===== src/rtl/jk_cmd_sequencer.sv =====
// Command sequencer for a JK flip-flop stage: buffers hold/clear/set/toggle commands,
// drives j/k for len+1 cycles each, and models the expected Q to flag divergence.
module jk_cmd_sequencer #(
  parameter int DEPTH = 4,
  parameter int LEN_W = 4,
  parameter int CNT_W = 8
) (
  input  logic             clk,
  input  logic             reset,
  input  logic             cmd_valid,
  output logic             cmd_ready,
  input  logic [1:0]       cmd_op,
  input  logic [LEN_W-1:0] cmd_len,
  output logic             j,
  output logic             k,
  input  logic             q,
  input  logic             check_en,
  output logic             q_exp,
  output logic             mismatch,
  output logic             busy,
  output logic [CNT_W-1:0] done_cnt
);

  localparam int PW = $clog2(DEPTH);
  localparam int CW = PW + 1;

  typedef struct packed {
    logic [1:0]       op;
    logic [LEN_W-1:0] len;
  } cmd_t;

  typedef enum logic {IDLE, DRIVE} state_e;

  cmd_t             mem_q [DEPTH];
  logic [PW-1:0]    wr_ptr_q, wr_ptr_d, rd_ptr_q, rd_ptr_d;
  logic [CW-1:0]    count_q, count_d;
  state_e           state_q, state_d;
  logic [LEN_W-1:0] remain_q, remain_d;
  logic             j_q, j_d, k_q, k_d;
  logic             q_exp_q, q_exp_d, mm_q, mm_d;
  logic [CNT_W-1:0] done_q, done_d;
  logic             full, empty, push, pop;
  cmd_t             head;

  always_comb begin
    full     = (count_q == CW'(DEPTH));
    empty    = (count_q == '0);
    push     = cmd_valid && !full;
    head     = mem_q[rd_ptr_q];
    pop      = 1'b0;
    state_d  = state_q;
    remain_d = remain_q;
    j_d      = j_q;
    k_d      = k_q;
    done_d   = done_q;
    wr_ptr_d = wr_ptr_q;
    rd_ptr_d = rd_ptr_q;

    case (state_q)
      IDLE: if (!empty) pop = 1'b1;
      DRIVE: begin
        if (remain_q != '0) begin
          remain_d = remain_q - LEN_W'(1);
        end else begin
          done_d = done_q + CNT_W'(1);
          // Chain straight into the next command so j/k never bubble to 00.
          if (!empty) begin
            pop = 1'b1;
          end else begin
            state_d = IDLE;
            j_d     = 1'b0;
            k_d     = 1'b0;
          end
        end
      end
    endcase

    if (pop) begin
      state_d  = DRIVE;
      j_d      = head.op[1];
      k_d      = head.op[0];
      remain_d = head.len;
      rd_ptr_d = rd_ptr_q + PW'(1);
    end
    if (push) wr_ptr_d = wr_ptr_q + PW'(1);
    count_d = count_q + CW'(push) - CW'(pop);

    case ({j_q, k_q})
      2'b01:   q_exp_d = 1'b0;
      2'b10:   q_exp_d = 1'b1;
      2'b11:   q_exp_d = ~q_exp_q;
      default: q_exp_d = q_exp_q;
    endcase
    mm_d = mm_q | (check_en & (q != q_exp_q));
  end

  always_ff @(posedge clk) begin
    if (reset) begin
      state_q  <= IDLE;
      wr_ptr_q <= '0;
      rd_ptr_q <= '0;
      count_q  <= '0;
      remain_q <= '0;
      j_q      <= 1'b0;
      k_q      <= 1'b0;
      q_exp_q  <= 1'b0;
      mm_q     <= 1'b0;
      done_q   <= '0;
    end else begin
      state_q  <= state_d;
      wr_ptr_q <= wr_ptr_d;
      rd_ptr_q <= rd_ptr_d;
      count_q  <= count_d;
      remain_q <= remain_d;
      j_q      <= j_d;
      k_q      <= k_d;
      q_exp_q  <= q_exp_d;
      mm_q     <= mm_d;
      done_q   <= done_d;
    end
  end

  // Storage needs no reset: pointers and count define which entries are live.
  always_ff @(posedge clk) begin
    if (push) mem_q[wr_ptr_q] <= '{op: cmd_op, len: cmd_len};
  end

  assign cmd_ready = !full;
  assign busy      = (state_q == DRIVE) || !empty;
  assign j         = j_q;
  assign k         = k_q;
  assign q_exp     = q_exp_q;
  assign mismatch  = mm_q;
  assign done_cnt  = done_q;

endmodule


===== config.mk =====
export PLATFORM = ihp-sg13g2
export DESIGN_NAME = jk_cmd_sequencer
export DESIGN_NICKNAME = d
export VERILOG_FILES = /design/src/rtl/jk_cmd_sequencer.sv
export SDC_FILE = /design/constraint.sdc
export NUM_CORES = 1
export LEC_CHECK = 0
export BUFFER_PORTS_ARGS = -buffer_cell sg13g2_buf_1
export CELL_PAD_IN_SITES_DETAIL_PLACEMENT = 0
export CELL_PAD_IN_SITES_GLOBAL_PLACEMENT = 2
export CORE_UTILIZATION = 42
export DETAILED_ROUTE_END_ITERATION = 7
export HOLD_SLACK_MARGIN = 0.1
export PLACE_DENSITY = 0.87
export SYNTH_ARGS = -nofsm -noshare
export SYNTH_HDL_FRONTEND = slang
export SYNTH_SLANG_ARGS = --single-unit

===== constraint.sdc =====
create_clock -name clk -period 1.7 [get_ports clk]
set_clock_uncertainty 0.15 [all_clocks]
set_input_delay 0.085 -clock clk [delete_from_list [all_inputs] [get_ports clk]]
set_output_delay 0.085 -clock clk [all_outputs]
set_load 0.03 [all_outputs]

==> results of run 1 <==
[synth_stat cells (2+ instances only)]
cell type / count
or3_1: 6
nand2_1: 4
nor2b_1: 2
inv_1: 7
nor2_1: 19
a21oi_1: 13
nor3_2: 2
mux4_1: 6
dfrbpq_1: 50
nand2b_1: 6
nor3_1: 4
a221oi_1: 2
buf_1: 5
or4_1: 2
nor4_1: 2
o21ai_1: 11
or2_1: 2
xnor2_1: 6
and2_1: 3
nand3_1: 2
mux2_1: 26
a22oi_1: 4
buf_4: 5
xor2_1: 2
a21o_1: 2
[registers in the layout, indices dropped and copies added (netlist names), named ones only]
name / flops
done_cnt: 8
rd_ptr_q: 2
count_q: 3
remain_q: 4
wr_ptr_q: 2
mem_q: 24
k: 1
j: 1
mismatch: 1
q_exp: 1
state_q: 1
[layer usage]
metal / up-vias / routed length [um] / global-route usage [%]
Metal5: - / 0 / 0
Metal2: 681 / 3410 / 12.14
Metal4: 0 / 17 / 0
Metal3: 4 / 2724 / 7.772
Metal1: 906 / - / -
[power by group through the flow]
stage	Combinational, mW	Sequential [mW]	Clock, mW
after detailed placement	0.401	2.02	0
after global placement	0.399	2.02	0
final	0.421	2.00	0.459
after global routing	0.462	2.02	0.520
after floorplan	0.348	2.00	0
after CTS	0.424	2.00	0.482
[final timing paths]
kind / start / end / slack [ns] / cells after the start
worst max register to register: q_exp / mismatch / 0.21 / 5
worst min-delay path: j / q_exp / 0.17 / 2
worst max-delay path: q_exp / mismatch / 0.21 / 5
worst min register to register: j / q_exp / 0.17 / 2
[cell families (layout without fill, tap and decap cells)]
group,Yosys count,count (layout),share of synthesized area [%]
buffers and inverters,18,67,3.595
xor gates and xnor gates,8,8,2.676
AOI/OAI and AO/OA,33,33,7.605
and+or+nand+nor,59,59,12.92
muxes,33,33,16.60
DFF,50,50,56.44
other,1,50,0.1672
[stage by stage]
| stage | utilization (%) | hold slack [ns] | instances |
|---|---|---|---|
| floorplan | - | 0.05458 | 251 |
| global placement | 48.49 | 0.1222 | 274 |
| detailed placement | 48.49 | 0.1296 | 274 |
| CTS | 51.93 | 0.1728 | 300 |
| global route | 51.93 | 0.1863 | 300 |
| finish | 51.93 | 0.1674 | 300 |
[worst reg2reg max path, delay by kind of cell, from the launching register on]
kind	cells	stage delay (ns)
flops	1	0.22
buf+inv	2	0.76
compound gates	1	0.07
xor+xnor	1	0.12
simple gates	1	0.05
[repair_timing]
item | CTS | global route
endpoints found under the hold margin | 35 | 0
setup buffers | 0 | 0
hold buffers | 11 | 0
[area by class of cell]
cell class | instances | area [um2]
clock inverter | 6 | 32.66
timing repair buffer | 45 | 428.2
clock buffer | 9 | 130.6
sequential | 50 | 2449
inverter | 7 | 38.10
tie | 50 | 362.9
fill | 563 | 4785
multi-input combinational | 133 | 1727
==> results.sh, run 1 <==
export IMPL_layout_min_cycle_time_ns=1.489
export IMPL_avgRoutedWirePerCell_um=20.50
export IMPL_worst_pin_slew_ns=0.3762
export IMPL_worst_path_max_delay_cell="dlygate4sd3_1"
export IMPL_ir_drop_uv=3399
export IMPL_cts_resized=0
export IMPL_switching_share_pct=18.36
export IMPL_cp_start_kind="flop"
export IMPL_syn_to_final_growth_pct=19.11
export IMPL_dpl_worst_slack_ns=0.2986
export IMPL_maxCapViolCount=0
export IMPL_grt_pass1_vias=1705
export IMPL_cp_end_kind="flop"
export IMPL_taps=0
export IMPL_fmax_mhz=671.4
export IMPL_p_int_mw=2.351
export IMPL_drt_iter0_drc=58
export IMPL_max_slew_margin_pct=85.00
export IMPL_design_area_um2=5169
export IMPL_initial_core_util_pct=43.60
export IMPL_dieWidth_um=136.7
export IMPL_p_per_area_nw_per_um2=557.1
export IMPL_diodes=0
export IMPL_power_share_clock_pct=15.9
export IMPL_setup_ws_ns=0.2106
export IMPL_ios=25
export IMPL_max_stage_delay_ns=0.39
export IMPL_crit_buf_inv=2
export IMPL_final_hold_viol_count=0
export IMPL_setup_viol=0
export IMPL_p_sw_mw=0.5286
export IMPL_ys_ff_latch=50
export IMPL_cts_tree="built"
export IMPL_crit_family="buffers and inverters"
export IMPL_ys_dominant_reg_cell="dfrbpq_1"
export IMPL_fin_crit_sh_pct=87.61
export IMPL_cts_max_path_buffers=2
export IMPL_portBuffers=24
export IMPL_hold_class="flop to flop"
export IMPL_rsz0062_at_grt="false"
export IMPL_crit_fanout=4
export IMPL_dieArea_um2=18670
export IMPL_gp_congestion=0.4515
export IMPL_htree_levels=3
export IMPL_clk_pin_slew_ns=0.05
export IMPL_syn_cell_area_um2=4340
export IMPL_dp_hpwl_um=4571
export IMPL_rows=26
export IMPL_leakagePower_nw=320.9
export IMPL_critPathMostFrequentCell="dlygate4sd3_1"
export IMPL_first_pass_iters=5
export IMPL_worstPathArrival_ns=1.45
export IMPL_synth_area_leader_cell="dfrbpq_1"
export IMPL_crit_chain="xor2_1 > a21oi_1 > dlygate4sd3_1 > nor2_1 > dlygate4sd3_1"
export IMPL_dpl_cell_area_um2=4826
export IMPL_syn_avg_cell_area_um2=21.49
export IMPL_nets=307
export IMPL_syn_inst=202
export IMPL_clk_latency_ns=0.23
export IMPL_power_frac_seq_pct=69.5
export IMPL_vias_per_cell=5.303
export IMPL_yosys_top_cells_area="dfrbpq_1 (56%), mux2_1 (11%), mux4_1 (5.3%), nor2_1 (3.2%), a21oi_1 (2.7%)"
export IMPL_vias=1591
export IMPL_cp_required_ns=1.66
export IMPL_yosysSeqAreaShare_pct=56.44
export IMPL_mostFrequentLayoutCells="dfrbpq_1 (50), tiehi (50), buf_1 (33), mux2_1 (26), nor2_1 (19)"
export IMPL_tns_ns=0
export IMPL_synth_cell_types=34
export IMPL_grt_pass1_wl_um=9900
export IMPL_die_h_um=136.7
export IMPL_drcViolationCount=0
export IMPL_synth_top_cell_area_share_pct=56.44
export IMPL_drv_fanout=0
export IMPL_p_comb_share_pct=14.6
export IMPL_cts_sinks=50
export IMPL_yosysWarnings=1
export IMPL_total_power_mw=2.880
export IMPL_outcome="finished clean"
export IMPL_grt_use_total_pct=4.854
export IMPL_ant_nets=0
export IMPL_grt_overflow_total=0
export IMPL_grt_max_degree=9
export IMPL_crit_type="flop to flop"
export IMPL_finalWirelength_um=6151
export IMPL_antenna_found_initial=0
export IMPL_cts_inserted_buffers=9
export IMPL_maxSlewViolCount=0
export IMPL_core_um2=9954
export IMPL_cts_root_buf="buf_4"
export IMPL_drive_gt1_share_pct=5.000
Note: power is estimated with default switching activity, not from simulation.
==> run 2: changes to the inputs <==
==> config.mk (replaced) <==
export PLATFORM = ihp-sg13g2
export DESIGN_NAME = jk_cmd_sequencer
export DESIGN_NICKNAME = d
export VERILOG_FILES = /design/src/rtl/jk_cmd_sequencer.sv
export SDC_FILE = /design/constraint.sdc
export NUM_CORES = 1
export LEC_CHECK = 0
export BUFFER_PORTS_ARGS = -buffer_cell sg13g2_buf_1
export CORE_UTILIZATION = 50
export DETAILED_ROUTE_END_ITERATION = 7
export HOLD_SLACK_MARGIN = 0.1
export PLACE_DENSITY = 0.77
export SYNTH_ARGS = -nofsm -noshare
export SYNTH_HDL_FRONTEND = slang
export SYNTH_SLANG_ARGS = --single-unit
==> run 2 against run 1 <==
Net effect:
- worst hold slack better by 0.0022 ns
- maximum frequency decreased by 8.2%
- non-clock buffer count down 1
- utilization up 9.6 points
- first-iteration DRC count down 14%
- sequential cell count unchanged
- worst setup slack worse by 0.13 ns
- die area fell by 12%
- sequential power is essentially flat
==> results.sh, run 2 (synthesis results as in run 1) <==
export IMPL_outcome="finished clean"
export IMPL_ios=25
export IMPL_dr_wl_metal4_um=114
export IMPL_switching_share_pct=18.81
export IMPL_dieWidth_um=128.2
export IMPL_grt_overflow_total=0
export IMPL_worst_pin_slew_ns=0.3371
export IMPL_hold_class="flop to flop"
export IMPL_cts_max_path_buffers=2
export IMPL_dp_hpwl_um=4851
export IMPL_crit_fanout=8
export IMPL_regToRegSetupSlack_ns=0.08
export IMPL_crit_type="flop to flop"
export IMPL_crit_path_end="count_q[2]"
export IMPL_largest_register_ff_count=24
export IMPL_maxCapViolCount=0
export IMPL_cts_root_buf="buf_4"
export IMPL_r2r_start="remain_q[0]"
export IMPL_gp_congestion=0.4666
export IMPL_p_sw_mw=0.5445
export IMPL_drt_iter0_drc=50
export IMPL_ff2ff_path_depth=5
export IMPL_cp_end_kind="flop"
export IMPL_htree_levels=3
export IMPL_cts_tree="built"
export IMPL_antenna_found_initial=0
export IMPL_post_cts_setup_buffers=0
export IMPL_dr_wl_metal3_um=2744
export IMPL_avgRoutedWirePerCell_um=21.96
export IMPL_setup_ws_ns=0.07800
export IMPL_fin_crit_sh_pct=95.41
export IMPL_r2r_end="count_q[2]"
export IMPL_drive_gt1_share_pct=4.682
export IMPL_syn_to_final_growth_pct=19.11
export IMPL_first_pass_iters=4
export IMPL_nets=306
export IMPL_cts_sinks=50
export IMPL_p_per_area_nw_per_um2=559.9
export IMPL_drcViolationCount=0
export IMPL_dpl_worst_slack_ns=0.3181
export IMPL_tns_ns=0
export IMPL_cts_resized=0
export IMPL_wl_metal2_um=3706
export IMPL_core_um2=8404
export IMPL_vias_per_cell=5.488
export IMPL_cp_start_kind="flop"
export IMPL_fmax_mhz=616.5
export IMPL_max_slew_margin_pct=86.56
export IMPL_power_frac_seq_pct=69.6
export IMPL_die_h_um=128.2
export IMPL_worstPathArrival_ns=1.59
export IMPL_p_comb_share_pct=14.4
export IMPL_layout_min_cycle_time_ns=1.622
export IMPL_rows=24
export IMPL_portBuffers=24
export IMPL_maxSlewViolCount=0
export IMPL_setup_viol=0
export IMPL_grt_use_total_pct=5.955
export IMPL_final_hold_viol_count=0
export IMPL_finalWirelength_um=6565
export IMPL_regMostFlops="mem_q"
export IMPL_power_share_clock_pct=16.0
export IMPL_ant_nets=0
export IMPL_diodes=0
export IMPL_p_int_mw=2.349
export IMPL_cp_required_ns=1.67
export IMPL_grt_pass1_wl_um=10500
export IMPL_clk_latency_ns=0.23
export IMPL_vias=1641
export IMPL_grt_max_degree=9
export IMPL_rsz0062_at_grt="false"
export IMPL_mostFrequentLayoutCells="dfrbpq_1 (50), tiehi (50), buf_1 (32), mux2_1 (26), nor2_1 (19)"
export IMPL_dieArea_um2=16430
export IMPL_grt_pass1_vias=1649
export IMPL_ir_drop_uv=5096
export IMPL_initial_core_util_pct=51.64
export IMPL_clk_pin_slew_ns=0.05
export IMPL_cts_inserted_buffers=9
export IMPL_taps=0
export IMPL_leakagePower_nw=228.0
export IMPL_drv_fanout=0
export IMPL_crit_start="remain_q[0]"
## run 2: how the worst min path moves through the flow
stage	from	endpoint	slack [ns]	cells after the start
2_1_floorplan	check_en	mismatch	0.05	2
3_3_place_gp	check_en	mismatch	0.12	3
3_5_place_dp	check_en	mismatch	0.13	3
4_1_cts	done_cnt[7]	done_cnt[7]	0.17	2
5_1_grt	mem_q[2][3]	mem_q[2][3]	0.19	1
6_report	done_cnt[7]	done_cnt[7]	0.17	2
## run 2: layer usage
metal,up-vias,global-route usage (%),share of wire (%)
Metal5,-,0,0
Metal4,0,0,1.7
Metal3,30,8.689,42
Metal2,708,16.00,56
Metal1,903,-,-
## run 2: worst max-delay path, stage by stage, from the launching register on
cell,delay [ns]
dfrbpq_1,0.23
or4_1,0.31
and4_1,0.17
and3_1,0.10
nor4_1,0.14
dlygate4sd3_1,0.41
## run 2: repair_timing
| item | 4_1_cts | 5_1_grt |
|---|---|---|
| setup endpoints to repair | 0 | 1 |
| endpoints found under the hold margin | 33 | 0 |
| hold buffers | 12 | 0 |
## run 2: area by class of cell
cell class | count | area [um2]
clock buffers | 9 | 130.6
flip-flops and latches | 50 | 2449
fillers | 418 | 3235
inverters | 7 | 38.10
clock inverters | 6 | 32.66
repair buffers | 44 | 428.2
multi-input cells | 133 | 1727
tie cells | 50 | 362.9
## run 2: stage by stage
stage | power (mW) | cell area [um2] | cells | utilization [%] | hold WS [ns]
5_1_grt | 3.013 | 5169 | 299 | 61.51 | 0.1879
6_report | 2.894 | 5169 | 299 | 61.51 | 0.1696
3_3_place_gp | 2.414 | 4810 | 272 | 57.23 | 0.1187
2_1_floorplan | 2.345 | 4696 | 251 | - | 0.05458
4_1_cts | 2.915 | 5169 | 299 | 61.51 | 0.1730
3_5_place_dp | 2.435 | 4810 | 272 | 57.23 | 0.1260
## run 2: power groups by stage
stage	logic, mW	clock network (mW)	registers [mW]
floorplan	0.348	0	2.00
global placement	0.385	0	2.03
detailed placement	0.395	0	2.04
CTS	0.419	0.480	2.02
global route	0.457	0.523	2.03
finish	0.418	0.463	2.01
